<file path="src/rtl/ps2_key_rx.sv">
// rtl/ps2_key_rx.sv - PS/2 keyboard receiver: sync, glitch filter, frame FSM, E0/F0 prefix decode, event FIFO
// Optional partial-frame timeout is built when PS2_KEY_RX_TIMEOUT_EN is defined.
module ps2_key_rx #(
  parameter int FILTER_LEN  = 8,
  parameter int FIFO_DEPTH  = 8,
  parameter int TIMEOUT_CYC = 50000
) (
  input  logic                          clk,
  input  logic                          rst,
  input  logic                          ps2_clk,
  input  logic                          ps2_data,
  output logic                          ev_valid,
  input  logic                          ev_ready,
  output logic [7:0]                    ev_code,
  output logic                          ev_break,
  output logic                          ev_ext,
  output logic [$clog2(FIFO_DEPTH):0]   ev_count,
  output logic                          frame_err,
  output logic                          timeout_err,
  output logic                          overflow
);

  localparam int FLT_W = $clog2(FILTER_LEN + 1);
  localparam int PTR_W = $clog2(FIFO_DEPTH);
  localparam int CNT_W = PTR_W + 1;

  typedef enum logic [1:0] {IDLE, DATA, PARITY, STOP} state_t;

  logic             clk_s1, clk_s2, dat_s1, dat_s2;
  logic [FLT_W-1:0] flt_cnt;
  logic             clk_f, clk_f_q;
  logic             strobe;

  state_t           state, state_nxt;
  logic [2:0]       bit_cnt;
  logic [7:0]       shift;
  logic             par_bit;
  logic             flag_ext, flag_brk;
  logic             frame_good;
  logic             timeout;

  logic             push_req;
  logic [10:0]      push_data;
  logic [10:0]      mem [FIFO_DEPTH];
  logic [PTR_W-1:0] wr_ptr, rd_ptr;
  logic             full, do_push, do_pop;

  always_ff @(posedge clk or posedge rst) begin
    if (rst) begin
      clk_s1 <= 1'b1;
      clk_s2 <= 1'b1;
      dat_s1 <= 1'b1;
      dat_s2 <= 1'b1;
    end else begin
      clk_s1 <= ps2_clk;
      clk_s2 <= clk_s1;
      dat_s1 <= ps2_data;
      dat_s2 <= dat_s1;
    end
  end

  // The filtered level only follows after FILTER_LEN consecutive samples of the new value.
  always_ff @(posedge clk or posedge rst) begin
    if (rst) begin
      flt_cnt <= '0;
      clk_f   <= 1'b1;
      clk_f_q <= 1'b1;
    end else begin
      clk_f_q <= clk_f;
      if (clk_s2 == clk_f) begin
        flt_cnt <= '0;
      end else if (flt_cnt == FLT_W'(FILTER_LEN - 1)) begin
        clk_f   <= clk_s2;
        flt_cnt <= '0;
      end else begin
        flt_cnt <= flt_cnt + FLT_W'(1);
      end
    end
  end

  assign strobe = clk_f_q & ~clk_f;

  always_ff @(posedge clk or posedge rst) begin
    if (rst) state <= IDLE;
    else     state <= state_nxt;
  end

  always_comb begin
    state_nxt = state;
    if (timeout) begin
      state_nxt = IDLE;
    end else if (strobe) begin
      case (state)
        IDLE:    if (!dat_s2) state_nxt = DATA;
        DATA:    if (bit_cnt == 3'd7) state_nxt = PARITY;
        PARITY:  state_nxt = STOP;
        STOP:    state_nxt = IDLE;
        default: state_nxt = IDLE;
      endcase
    end
  end

  // Odd parity over data plus parity bit, and the stop bit must be high.
  assign frame_good = dat_s2 & (^{shift, par_bit});

  always_ff @(posedge clk or posedge rst) begin
    if (rst) begin
      bit_cnt   <= '0;
      shift     <= '0;
      par_bit   <= 1'b0;
      flag_ext  <= 1'b0;
      flag_brk  <= 1'b0;
      push_req  <= 1'b0;
      push_data <= '0;
      frame_err <= 1'b0;
    end else begin
      push_req  <= 1'b0;
      frame_err <= 1'b0;
      if (timeout) begin
        flag_ext <= 1'b0;
        flag_brk <= 1'b0;
      end else if (strobe) begin
        case (state)
          IDLE: bit_cnt <= '0;
          DATA: begin
            shift   <= {dat_s2, shift[7:1]};
            bit_cnt <= bit_cnt + 3'd1;
          end
          PARITY: par_bit <= dat_s2;
          STOP: begin
            if (!frame_good) begin
              frame_err <= 1'b1;
              flag_ext  <= 1'b0;
              flag_brk  <= 1'b0;
            end else if (shift == 8'hE0) begin
              flag_ext <= 1'b1;
            end else if (shift == 8'hF0) begin
              flag_brk <= 1'b1;
            end else begin
              push_req  <= 1'b1;
              push_data <= {flag_ext, flag_brk, shift};
              flag_ext  <= 1'b0;
              flag_brk  <= 1'b0;
            end
          end
          default: ;
        endcase
      end
    end
  end

`ifdef PS2_KEY_RX_TIMEOUT_EN
  localparam int TO_W = $clog2(TIMEOUT_CYC + 1);
  logic [TO_W-1:0] to_cnt;

  // A strobe on the expiry cycle wins, so a late but valid bit is still taken.
  assign timeout = (state != IDLE) && !strobe && (to_cnt == TO_W'(TIMEOUT_CYC - 1));

  always_ff @(posedge clk or posedge rst) begin
    if (rst) begin
      to_cnt      <= '0;
      timeout_err <= 1'b0;
    end else begin
      timeout_err <= timeout;
      if (state == IDLE || strobe || timeout) to_cnt <= '0;
      else                                    to_cnt <= to_cnt + TO_W'(1);
    end
  end
`else
  assign timeout     = 1'b0;
  assign timeout_err = 1'b0;
`endif

  assign full    = (ev_count == CNT_W'(FIFO_DEPTH));
  assign do_pop  = ev_valid & ev_ready;
  assign do_push = push_req & (~full | do_pop);

  always_ff @(posedge clk) begin
    if (do_push) mem[wr_ptr] <= push_data;
  end

  always_ff @(posedge clk or posedge rst) begin
    if (rst) begin
      wr_ptr   <= '0;
      rd_ptr   <= '0;
      ev_count <= '0;
      overflow <= 1'b0;
    end else begin
      if (do_push) wr_ptr <= wr_ptr + PTR_W'(1);
      if (do_pop)  rd_ptr <= rd_ptr + PTR_W'(1);
      case ({do_push, do_pop})
        2'b10:   ev_count <= ev_count + CNT_W'(1);
        2'b01:   ev_count <= ev_count - CNT_W'(1);
        default: ;
      endcase
      if (push_req && full && !do_pop) overflow <= 1'b1;
    end
  end

  assign ev_valid = (ev_count != '0);
  assign {ev_ext, ev_break, ev_code} = ev_valid ? mem[rd_ptr] : 11'd0;

endmodule
</file>
<file path="config.mk">
export PLATFORM = ihp-sg13g2
export DESIGN_NAME = ps2_key_rx
export DESIGN_NICKNAME = d
export VERILOG_FILES = /design/src/rtl/ps2_key_rx.sv
export SDC_FILE = /design/constraint.sdc
export NUM_CORES = 1
export LEC_CHECK = 0
export BUFFER_PORTS_ARGS = -buffer_cell sg13g2_buf_4
export CAP_MARGIN = 20
export CORE_UTILIZATION = 44
export DETAILED_ROUTE_END_ITERATION = 10
export GPL_ROUTABILITY_DRIVEN = 0
export PLACE_DENSITY = 0.6
export SYNTH_ARGS = -nofsm -noshare
export SYNTH_HDL_FRONTEND = slang
export SYNTH_SLANG_ARGS = --single-unit
</file>
<file path="constraint.sdc">
create_clock -name clk -period 1.96 [get_ports clk]
set_input_delay 0.392 -clock clk [delete_from_list [all_inputs] [get_ports clk]]
set_output_delay 0.392 -clock clk [all_outputs]
set_load 0.1 [all_outputs]
</file>
Yosys cells after proc, flatten, opt, wreduce, memory -nomap -nowiden
Memories as Yosys holds them, arrays and structs flattened.
Index checks and enable logic that the tools add are counted.
{"block": "totals", "ff_bits": 49, "mem_bits_rw": 80, "word_cells": 92, "n_memories": 1}
{"block": "classes", "addsub": 6, "n_eq_ne": 15, "mux": 24, "bitwise_logic": 10, "n_reduce_logical": 16}
{"memory": "mem", "depth": 8, "word_bits": 10, "read_ports": 1, "rd_clocked_by_memory_dff": 0, "write_ports": 1, "line_no": "44", "text": "logic [10:0] mem [FIFO_DEPTH];"}
{"op": "== test 8 bit, second input constant", "count": 2}
{"op": "2-to-1 mux 1 bit", "count": 16}
{"op": "2-to-1 mux 10 bit", "count": 1}
{"op": "adder 3 x 1 -> 3 bit, second input constant", "count": 3}
{"op": "AND reduction 3 bit", "count": 3}
{"op": "XOR reduction 9 bit", "count": 1}
{"op": "adder 4 x 1 -> 4 bit, second input constant", "count": 2}
{"op": "2-to-1 mux 4 bit", "count": 2}
{"op": "case mux 2 bit (4 select lines)", "count": 1}
{"op": "case mux 4 bit (2 select lines)", "count": 1}
{"op": "AND reduction 2 bit", "count": 4}
{"op": "== test 2 bit, second input constant", "count": 3}
{"op": "!= test 2 bit, second input constant", "count": 3}
{"op": "case mux 3 bit (2 select lines)", "count": 1}
{"op": "NOT 1 bit", "count": 5}
{"op": "AND reduction 5 bit", "count": 1}
{"op": "AND 1 bit", "count": 4}
{"op": "== test 2 x 1 -> 1 bit, second input constant", "count": 2}
{"op": "== test 4 x 3 -> 1 bit, second input constant", "count": 1}
{"op": "== test 4 bit, second input constant", "count": 1}
{"op": "2-to-1 mux 2 bit", "count": 2}
{"op": "nonzero test 2 bit", "count": 2}
{"op": "nonzero test 4 bit", "count": 1}
{"op": "subtractor 4 x 1 -> 4 bit, second input constant", "count": 1}
{"op": "7 further kinds", "count": 8}

Longest topological paths before layout
Gate-level depths: netlist of the first run.
{"block": "depth", "depth_word": 6, "depth_mapped": 8, "mapped_depth_nobuf": 6}

Worst setup path before layout of the first run
OpenSTA, ideal clock, no wires.
{"block": "synth_path", "path_type": "reg2out", "start": "register ev_count[1]", "end": "output ev_break", "arrival_time_ps": 1598, "path_slack_ps": -30, "path_stages_with_launch": 7, "n_path_buf": 2, "path_cell_list": "dfrbpq_1 > buf_2 > nor2_1 > nand2b_1 > nor2_1 > buf_1 > nor2_1"}
{"block": "synth_via", "elab_chain_len": 2}
{"element": "start: declaration", "line_no": "17", "text": "output logic [$clog2(FIFO_DEPTH):0] ev_count,"}
{"element": "start signal: assignment", "line_no": "192", "text": "2'b10: ev_count <= ev_count + CNT_W'(1);"}
{"element": "start signal: assignment", "line_no": "193", "text": "2'b01: ev_count <= ev_count - CNT_W'(1);"}
{"element": "nonzero test 4 bit", "line_no": "200", "text": "assign ev_valid = (ev_count != '0);"}
{"element": "2-to-1 mux 10 bit", "line_no": "201", "text": "assign {ev_ext, ev_break, ev_code} = ev_valid ? mem[rd_ptr] : 11'd0;"}
{"element": "end: declaration", "line_no": "15", "text": "output logic ev_break,"}
Every way passes these cells.

Worst setup path in the final report of the first run
{"block": "layout_path", "start": "register rd_ptr[0]", "end": "output ev_code[1]"}
{"block": "layout_via", "elab_chain_len": 2}
{"element": "start: declaration", "line_no": "45", "text": "logic [PTR_W-1:0] wr_ptr, rd_ptr;"}
{"element": "start signal: assignment", "line_no": "190", "text": "if (do_pop) rd_ptr <= rd_ptr + PTR_W'(1);"}
{"element": "memory read (8 x 10 bit)"}
{"element": "2-to-1 mux 10 bit", "line_no": "201"}
{"element": "end: declaration", "line_no": "14", "text": "output logic [7:0] ev_code,"}
Every way passes these cells.

==> impl_metrics.csv, run 1 <==
group,metric,value,unit
timing,drv_slew,0,
global_route,grt_pass1_wl,24700,microns
worst_setup_path,startpoint_type,"flop",
timing,drv_fanout,1,
synth,synthCells,447,
timing,finClkSkew,0.0220,ns
synth,synth_top_area_share,58.1,%
routing,dr.pass1.iters,4,
cells_and_area,nNetsFinal,608,
flow_run,maxCapViolations,0,
timing,slew-limit-headroom,87.1,%
pwr,ir_drop,10900,uV
worst_setup_path,arrival,1.43,ns
die,core_area,24300,sq um
global_route,grt_usage,5.95,%
routing,drt_iter0_drc,135,
routing,route.detailed.drc,0,
worst_setup_path,critPathKind,"reg -> out",
timing,rsz0062_at_grt,"true",
routing,vias_per_cell,5.83,
synth,synth_largest_area_cell,"dfrbpq_1",
synth,synth_area,10900,sq um
die,die_h,192,microns
timing,max_freq,0.549,GHz
clock_tree,cts_hold_buffers,0,
die,rows,41,
routing,vias,3509,
place,dpl.hpwl,11000,microns
die,die_area,36900,sq um
clock_tree,cts_made_buffers,49,
routing,routedWlPerCell,25.5,microns
place,port_buffers,21,
die,start_util,44.8,%
run_status,violations,"max-fanout violations",
worst_setup_path,end_kind,"output port",
worst_setup_path,critPathRequiredTime,1.57,ns
worst_setup_path,cp_slowest_stage_delay,0.23,ns
clock_tree,cts_setup_buffers,0,
worst_setup_path,cp_slowest_cell,"dfrbpq_1",
worst_setup_path,cp_cell_sequence,"buf_1, mux4_1, nor2b_1, a21oi_1, nor2_1, buf_4",
clock_tree,htreeDepth,5,
timing,fin_crit_sh,92.9,%
timing,period_needed,1.82,ns
pwr,power.total,8.51,mW
synth,synth-seq-cells,129,
worst_setup_path,r2r_slack,0.41,ns
clock_tree,cts_resized,1,
global_route,grt_pass1_vias,3852,
global_route,antenna_found_initial,0,
routing,drt_wl_total,15300,microns
timing,fin_ws,0.138,ns
global_route,gr-total-overflow,0,
global_route,grt_max_degree,17,
synth,synthTopCellsByArea,"dfrbpq_1, mux2_1, mux4_1, buf_4, xnor2_1",
worst_setup_path,crit_buf_inv,2,
routing,ant_nets,0,
worst_hold_path,holdPathStages,2,
place,dp_cells,552,
clock_tree,clockRootBuffer,"buf_8",
cells_and_area,drive_above_1_share,15.8,%
worst_hold_path,hold_path_end,"dat_s1",
clock_tree,max-clock-path-buffers,3,
cells_and_area,stdcell_count,602,
timing,setup_viol,0,
pwr,powerDensity,645,nW/um^2
timing,hold_violations,0,
timing,worstMarginPinSlew,0.324,ns
die,die_w,192,microns
worst_setup_path,r2r_cells,6,
worst_setup_path,cpLargestDelayFamily,"buffers and inverters",
synth,synth.avg_cell_area,24.3,sq um
worst_setup_path,timing.rr.end,"push_data[0]",
place,place_ws,0.319,ns
worst_hold_path,min_from,"ps2_data",
worst_hold_path,holdCritPathClass,"in -> reg",
clock_tree,clk_latency,0.38,ns
timing,fin_setup_tns,0,ns
cells_and_area,area_delta_synth_final,21.4,%
worst_setup_path,worst-path-max-fanout,4,
cells_and_area,postLayoutCoreUtil,54.4,%
cells_and_area,diodes,0,
pwr,p_leak,784,nW
synth,ys_seq_area_share,58.1,%
die,pin_count,23,
synth,ys_warn_count,1,
clock_tree,cts_tree,"done",
run_status,outcome,"complete, but fails checks",
worst_setup_path,rr_startpoint,"clk_f",
clock_tree,cts.sinks,129,
die,nWellTaps,0,
synth,synth.distinct_cells,34,
clock_tree,clk_pin_slew_worst_paths,0.02,ns
where the power goes:
part,switching [mW],internal (mW),total (mW)
Clock,0.941,2.42,3.36
Sequential,0.136,3.78,3.92
Combinational,0.564,0.675,1.24
Total,1.64,6.87,8.51
kinds of logic (layout without fill, tap and decap cells):
logic type	count (synthesis)	count (layout)	synth area share [%]
buffers and inverters	51	127	4.67
AOI/OAI and AO/OA	38	38	3.25
and+or+nand+nor	86	86	7.14
other	2	81	0.134
DFF	129	129	58.1
xor gates and xnor gates	18	18	2.40
muxes	123	123	24.3
through the flow:
stage	cell area, sq um	hold slack (ns)
3_5_place_dp	11700	0.185
6_report	13200	0.151
2_1_floorplan	11400	0.184
5_1_grt	13200	0.127
3_3_place_gp	11700	0.187
4_1_cts	13200	0.130
worst max path at each step:
stage,from,cells past startpoint,to,slack [ns]
final,rd_ptr[0],6,ev_code[1],0.14
after floorplan,ev_count[1],6,ev_break,-0.03
after global placement,ev_ready,6,mem[5][5],0.33
after CTS,rd_ptr[0],6,ev_code[6],0.04
after global routing,rd_ptr[0],6,ev_code[6],-0.03
after detailed placement,ev_ready,6,mem[5][7],0.32
flip-flops by register name, indices dropped and copies added (netlist names), 2 cells and up:
signal     flops
mem           80
push_data     10
shift          8
ev_count       4
flt_cnt        4
bit_cnt        3
rd_ptr         3
wr_ptr         3
state          2
synth_stat cells (all sizes together):
library cell    n
nand3          10
nand3b          2
mux4           20
nand2          14
xnor2          15
and2            1
mux2          103
inv            13
a21oi          21
nor4            4
tiehi           1
and3            1
nor2           23
nand4           2
dfrbpq        129
nand2b          5
a21o            2
tielo           1
o21ai          14
xor2            3
a22oi           1
nor2b          15
buf            38
or2             1
nor3            8
placed cells by master, fill, tap and decap left out, drive strengths merged, types with 2 or more instances in the layout:
| cell | n |
|---|---|
| nor2b | 15 |
| xnor2 | 15 |
| a21o | 2 |
| nand2 | 14 |
| buf | 113 |
| dfrbpq | 129 |
| xor2 | 3 |
| nand4 | 2 |
| a21oi | 21 |
| o21ai | 14 |
| nor4 | 4 |
| mux4 | 20 |
| nor3 | 8 |
| mux2 | 103 |
| nand2b | 5 |
| nor2 | 23 |
| inv | 14 |
| tiehi | 80 |
| nand3 | 10 |
| nand3b | 2 |
layout make-up:
type,count,area (sq um)
multi-input cells,265,4040
flip-flops and latches,129,6320
clock buffers,49,1500
clock inverters,1,5.44
repair buffers,64,673
tie cells,81,588
fillers,1263,11100
inverters,13,70.8
routing by layer:
| metal | global-route usage, % | wire [microns] | vias up |
|---|---|---|---|
| Metal1 | - | - | 1925 |
| Metal5 | 0 | 9 | - |
| Metal3 | 10.0 | 7110 | 34 |
| Metal2 | 14.2 | 8140 | 1548 |
| Metal4 | 0 | 73 | 2 |
No activity file was read; power rests on OpenSTA's default activity.
==> run 2, diff against run 1 <==
--- a/config.mk
+++ b/config.mk
@@ -8,8 +8,10 @@
 export BUFFER_PORTS_ARGS = -buffer_cell sg13g2_buf_4
 export CAP_MARGIN = 20
+export CELL_PAD_IN_SITES_DETAIL_PLACEMENT = 0
+export CELL_PAD_IN_SITES_GLOBAL_PLACEMENT = 1
 export CORE_UTILIZATION = 44
 export DETAILED_ROUTE_END_ITERATION = 10
 export GPL_ROUTABILITY_DRIVEN = 0
-export PLACE_DENSITY = 0.6
+export PLACE_DENSITY = 0.68
 export SYNTH_ARGS = -nofsm -noshare
 export SYNTH_HDL_FRONTEND = slang
==> constraint.sdc (replaced) <==
create_clock -name clk -period 1.96 [get_ports clk]
set_input_delay 0.392 -clock clk [delete_from_list [all_inputs] [get_ports clk]]
set_output_delay 0.392 -clock clk [all_outputs]
set_load 0.01 [all_outputs]
==> impl_metrics.csv, run 2 (same netlist as run 1, synthesis figures left out) <==
group,metric,value,unit
die,pin_count,23,
routing,vias,3529,
worst_setup_path,cp_slowest_cell,"dfrbpq_1",
timing,max_freq,0.563,GHz
run_status,outcome,"complete, but fails checks",
timing,slew-limit-headroom,84.4,%
pwr,p_leak,786,nW
die,rows,41,
worst_setup_path,cp_cell_sequence,"nor2_1, nand2b_1, nor2_2, buf_2, nor2_1, buf_4",
place,port_buffers,21,
clock_tree,cts_made_buffers,49,
die,die_w,192,microns
cells_and_area,area_delta_synth_final,21.3,%
cells_and_area,diodes,0,
timing,rsz0062_at_grt,"false",
run_status,violations,"max-fanout violations",
timing,worstMarginPinSlew,0.390,ns
timing,fin_setup_tns,0,ns
worst_setup_path,rr_startpoint,"ev_count[2]",
die,start_util,44.8,%
routing,ant_nets,0,
clock_tree,clk_pin_slew_worst_paths,0.02,ns
timing,drv_slew,0,
cells_and_area,final_cell_mix,"dfrbpq_1, mux2_1, tiehi",
timing,fin_crit_sh,90.6,%
clock_tree,clk_latency,0.37,ns
clock_tree,cts.sinks,129,
global_route,grt_usage,6.21,%
die,nWellTaps,0,
clock_tree,clockRootBuffer,"buf_8",
worst_setup_path,critPathKind,"reg -> out",
clock_tree,htreeDepth,5,
worst_setup_path,worst-path-max-fanout,8,
clock_tree,cts_tree,"done",
die,die_h,192,microns
routing,wl_metal4,123,microns
worst_hold_path,holdCritPathClass,"in -> reg",
routing,vias_per_cell,5.87,
timing,finClkSkew,0.0157,ns
routing,drt_iter0_drc,180,
cells_and_area,largest_reg_flops,80,
timing,drv_fanout,1,
cells_and_area,postLayoutCoreUtil,54.4,%
worst_setup_path,cp_slowest_stage_delay,0.25,ns
cells_and_area,regMostFlops,"mem",
routing,dr.pass1.iters,4,
place,dpl.hpwl,11400,microns
worst_setup_path,cpMostUsedCell,"nor2_1",
cells_and_area,nNetsFinal,607,
worst_setup_path,startpoint_type,"flop",
global_route,antenna_found_initial,0,
pwr,powerDensity,637,nW/um^2
clock_tree,max-clock-path-buffers,3,
timing,period_needed,1.78,ns
routing,route.detailed.drc,0,
global_route,grt_pass1_wl,26000,microns
worst_hold_path,min_from,"ps2_data",
pwr,ir_drop,3740,uV
timing,hold_violations,0,
worst_setup_path,cp-startpoint,"ev_count[1]",
global_route,gr-total-overflow,0,
cells_and_area,mostFrequentLayoutCell,"dfrbpq_1",
global_route,grt_max_degree,17,
worst_setup_path,critPathRequiredTime,1.57,ns
worst_setup_path,arrival,1.38,ns
die,die_area,36900,sq um
worst_setup_path,end_kind,"output port",
routing,wl_metal2,8700,microns
die,core_area,24300,sq um
clock_tree,cts_hold_buffers,0,
flow_run,maxCapViolations,0,
routing,drt_wl_total,16200,microns
cells_and_area,drive_above_1_share,15.8,%
timing,setup_viol,0,
global_route,grt_pass1_vias,3886,
clock_tree,cts_setup_buffers,0,
cells_and_area,top_regs,"mem x80, push_data x10, shift x8",
routing,routedWlPerCell,27.0,microns
routing,wl_metal3,7410,microns
-- run 2: cell count changes in the layout (fill, tap and decap cells not counted) --
cell,delta
dfrbpq_2,+2
buf_2,-1
nor2_1,+1
dfrbpq_1,-2
nor2_2,-1
-- run 2: worst paths after layout --
check / depth (start not counted) / slack [ns] / end
min in group asynchronous: 2 / 0.35 / flt_cnt[2]
hold reg to reg: 0 / 0.19 / dat_s2
setup reg to reg: 6 / 0.40 / mem[5][3]
setup / recovery: 6 / 0.18 / ev_code[1]
hold / removal: 2 / 0.15 / dat_s1
max in group asynchronous: 4 / 1.13 / wr_ptr[0]
-- run 2: per-layer routing --
layer | vias up | track usage, % | part of all wire [%]
Metal2 | 1590 | 15.0 | 54
Metal3 | 23 | 10.3 | 46
Metal1 | 1916 | - | -
Metal5 | - | 0 | 0
Metal4 | 0 | 0 | 0.76
-- run 2: critical path, delay by kind of cell (launching register included) --
kind                   cells  cell delay (ns)
DFF                        1             0.25
and+or+nand+nor            4             0.51
buffers and inverters      2             0.26
-- run 2: layout make-up --
class	count	area, sq um
clock buffers	49	1500
clock inverters	1	5.44
fillers	1254	11100
inverters	13	70.8
multi-input cells	265	4030
flip-flops and latches	129	6320
tie cells	81	588
repair buffers	63	664
-- run 2: report_power, final --
part | internal, mW | total [mW] | switching [mW]
clock network | 2.42 | 3.37 | 0.955
logic | 0.672 | 1.08 | 0.411
registers | 3.79 | 3.94 | 0.156
-- run 2: metrics by stage --
stage / cell area [sq um] / hold WS, ns / power [mW] / worst slack, ns / std cells
global placement: 11700 / 0.186 / 5.04 / 0.344 / 551
CTS: 13200 / 0.124 / 8.45 / 0.00695 / 601
detailed placement: 11700 / 0.184 / 5.05 / 0.332 / 551
floorplan: 11400 / 0.184 / 4.81 / 0.503 / 526
global route: 13200 / 0.129 / 8.67 / 0.0526 / 601
finish: 13200 / 0.150 / 8.39 / 0.185 / 601
-- run 2: repair_timing --
item                                    CTS  global route
resized for setup                         1             5
pin swaps                                 0             0
cloned                                    0             0
endpoints found under the setup margin    8            10
==> run 3, diff against run 2 <==
- CELL_PAD_IN_SITES_DETAIL_PLACEMENT: 0 -> unset
- CELL_PAD_IN_SITES_GLOBAL_PLACEMENT: 1 -> unset
- PLACE_DENSITY: 0.68 -> 0.6
==> impl_metrics.csv, run 3 (same netlist as run 1, synthesis figures left out) <==
group,metric,value,unit
run_status,outcome,"complete, but fails checks",
run_status,violations,"max-fanout violations",
routing,vias_per_cell,5.85,
pwr,powerDensity,637,nW/um^2
worst_setup_path,critPathRequiredTime,1.57,ns
die,die_h,192,microns
cells_and_area,mostFrequentLayoutCell,"dfrbpq_1",
routing,route.detailed.drc,0,
cells_and_area,register_area,6320,sq um
global_route,gr-total-overflow,0,
pwr,p_sw_share,18.0,%
worst_setup_path,worst-path-max-fanout,8,
pwr,seq_power_share,47.1,%
global_route,grt_usage,6.02,%
timing,fin_setup_tns,0,ns
clock_tree,cts_made_buffers,49,
pwr,pwr-share-comb,12.7,%
routing,dr.pass1.iters,4,
cells_and_area,top_regs,"mem x80, push_data x10, shift x8",
cells_and_area,stdcell_count,596,
timing,drv_fanout,1,
global_route,grt_pass1_vias,3857,
cells_and_area,multi_input_area,4030,sq um
die,die_area,36900,sq um
timing,setup_viol,0,
pwr,p_leak,794,nW
clock_tree,max-clock-path-buffers,3,
cells_and_area,postLayoutCoreUtil,54.2,%
place,port_buffers,21,
pwr,p_sw,1.51,mW
timing,drv_slew,0,
timing,hold_violations,0,
timing,whs,0.146,ns
worst_setup_path,critPathKind,"reg -> out",
cells_and_area,nNetsFinal,602,
timing,fin_crit_sh,93.9,%
worst_hold_path,holdCritPathClass,"in -> reg",
pwr,clock_power_share,40.1,%
die,nWellTaps,0,
timing,finClkSkew,0.00556,ns
worst_setup_path,r2r_slack,0.42,ns
clock_tree,cts.sinks,129,
cells_and_area,diodes,0,
global_route,antenna_found_initial,0,
die,die_w,192,microns
cells_and_area,regMostFlops,"mem",
timing,worstMarginPinSlew,0.288,ns
cells_and_area,largest_reg_flops,80,
clock_tree,cts_hold_buffers,0,
worst_setup_path,arrival,1.45,ns
die,core_area,24300,sq um
cells_and_area,area_delta_synth_final,20.8,%
routing,drt_iter0_drc,121,
timing,period_needed,1.84,ns
routing,drt_wl_total,15500,microns
clock_tree,cts_tree,"done",
clock_tree,htreeDepth,5,
timing,max_freq,0.543,GHz
clock_tree,clk_latency,0.36,ns
place,dp_cells,546,
routing,ant_nets,0,
worst_setup_path,end_kind,"output port",
worst_setup_path,startpoint_type,"flop",
die,pin_count,23,
pwr,power.total,8.36,mW
clock_tree,clk_pin_slew_worst_paths,0.02,ns
place,dpl.hpwl,10900,microns
pwr,ir_drop,6730,uV
timing,rsz0062_at_grt,"false",
cells_and_area,n_fill_cell,1235,
die,rows,41,
routing,routedWlPerCell,25.9,microns
pwr,p_int,6.85,mW
timing,slew-limit-headroom,88.5,%
cells_and_area,drive_above_1_share,15.6,%
die,start_util,44.8,%
cells_and_area,final_cell_mix,"dfrbpq_1, mux2_1, tiehi",
global_route,grt_pass1_wl,25100,microns
global_route,grt_max_degree,17,
clock_tree,clockRootBuffer,"buf_8",
routing,vias,3485,
flow_run,maxCapViolations,0,
-- run 3: path summary, 6_finish.rpt --
kind | startpoint | end | cells past startpoint
max | rd_ptr[1] | ev_break | 5
min | ps2_clk | clk_s1 | 2
max reg2reg | ev_count[0] | mem[5][7] | 6
min reg2reg | clk_s1 | clk_s2 | 0
max in group asynchronous | rst | push_data[5] | 4
min in group asynchronous | rst | bit_cnt[0] | 2
-- run 3: critical path, stage by stage (launching register included) --
cell	delay [ns]
dfrbpq_1	0.33
buf_1	0.31
mux4_1	0.16
a21oi_1	0.08
nor2_1	0.09
buf_4	0.11
-- run 3: timing repair --
item,CTS,global route
gates resized for setup,2,2
cloned,0,0
setup buffers,0,0
endpoints found under the setup margin,5,8
-- run 3: stage by stage --
stage,cell area [sq um],setup WS [ns]
6_report,13100,0.119
5_1_grt,13100,0.000433
4_1_cts,13100,0.0245
3_5_place_dp,11600,0.274
3_3_place_gp,11600,0.349
2_1_floorplan,11400,0.503
-- run 3: layout make-up --
type	count	area share, %
Clock buffer	49	11.5
Clock inverter	1	0.0414
Timing Repair Buffer	58	4.66
Inverter	13	0.539
Multi-Input combinational cell	265	30.7
Sequential cell	129	48.1
Tie cell	81	4.48
-- run 3: power by group through the flow --
stage	logic (mW)	registers, mW	clock network, mW
detailed placement	1.05	3.96	0
finish	1.07	3.94	3.36
floorplan	0.940	3.87	0
global placement	1.05	3.96	0
global route	1.14	3.96	3.53
CTS	1.06	3.94	3.40
-- run 3: routing by layer --
metal / GRT usage, % / wire length [microns] / up-vias
Metal1: - / - / 1918
Metal2: 14.4 / 8340 / 1540
Metal3: 10.1 / 7000 / 27
Metal4: 0 / 110 / 0
Metal5: 0 / 0 / -
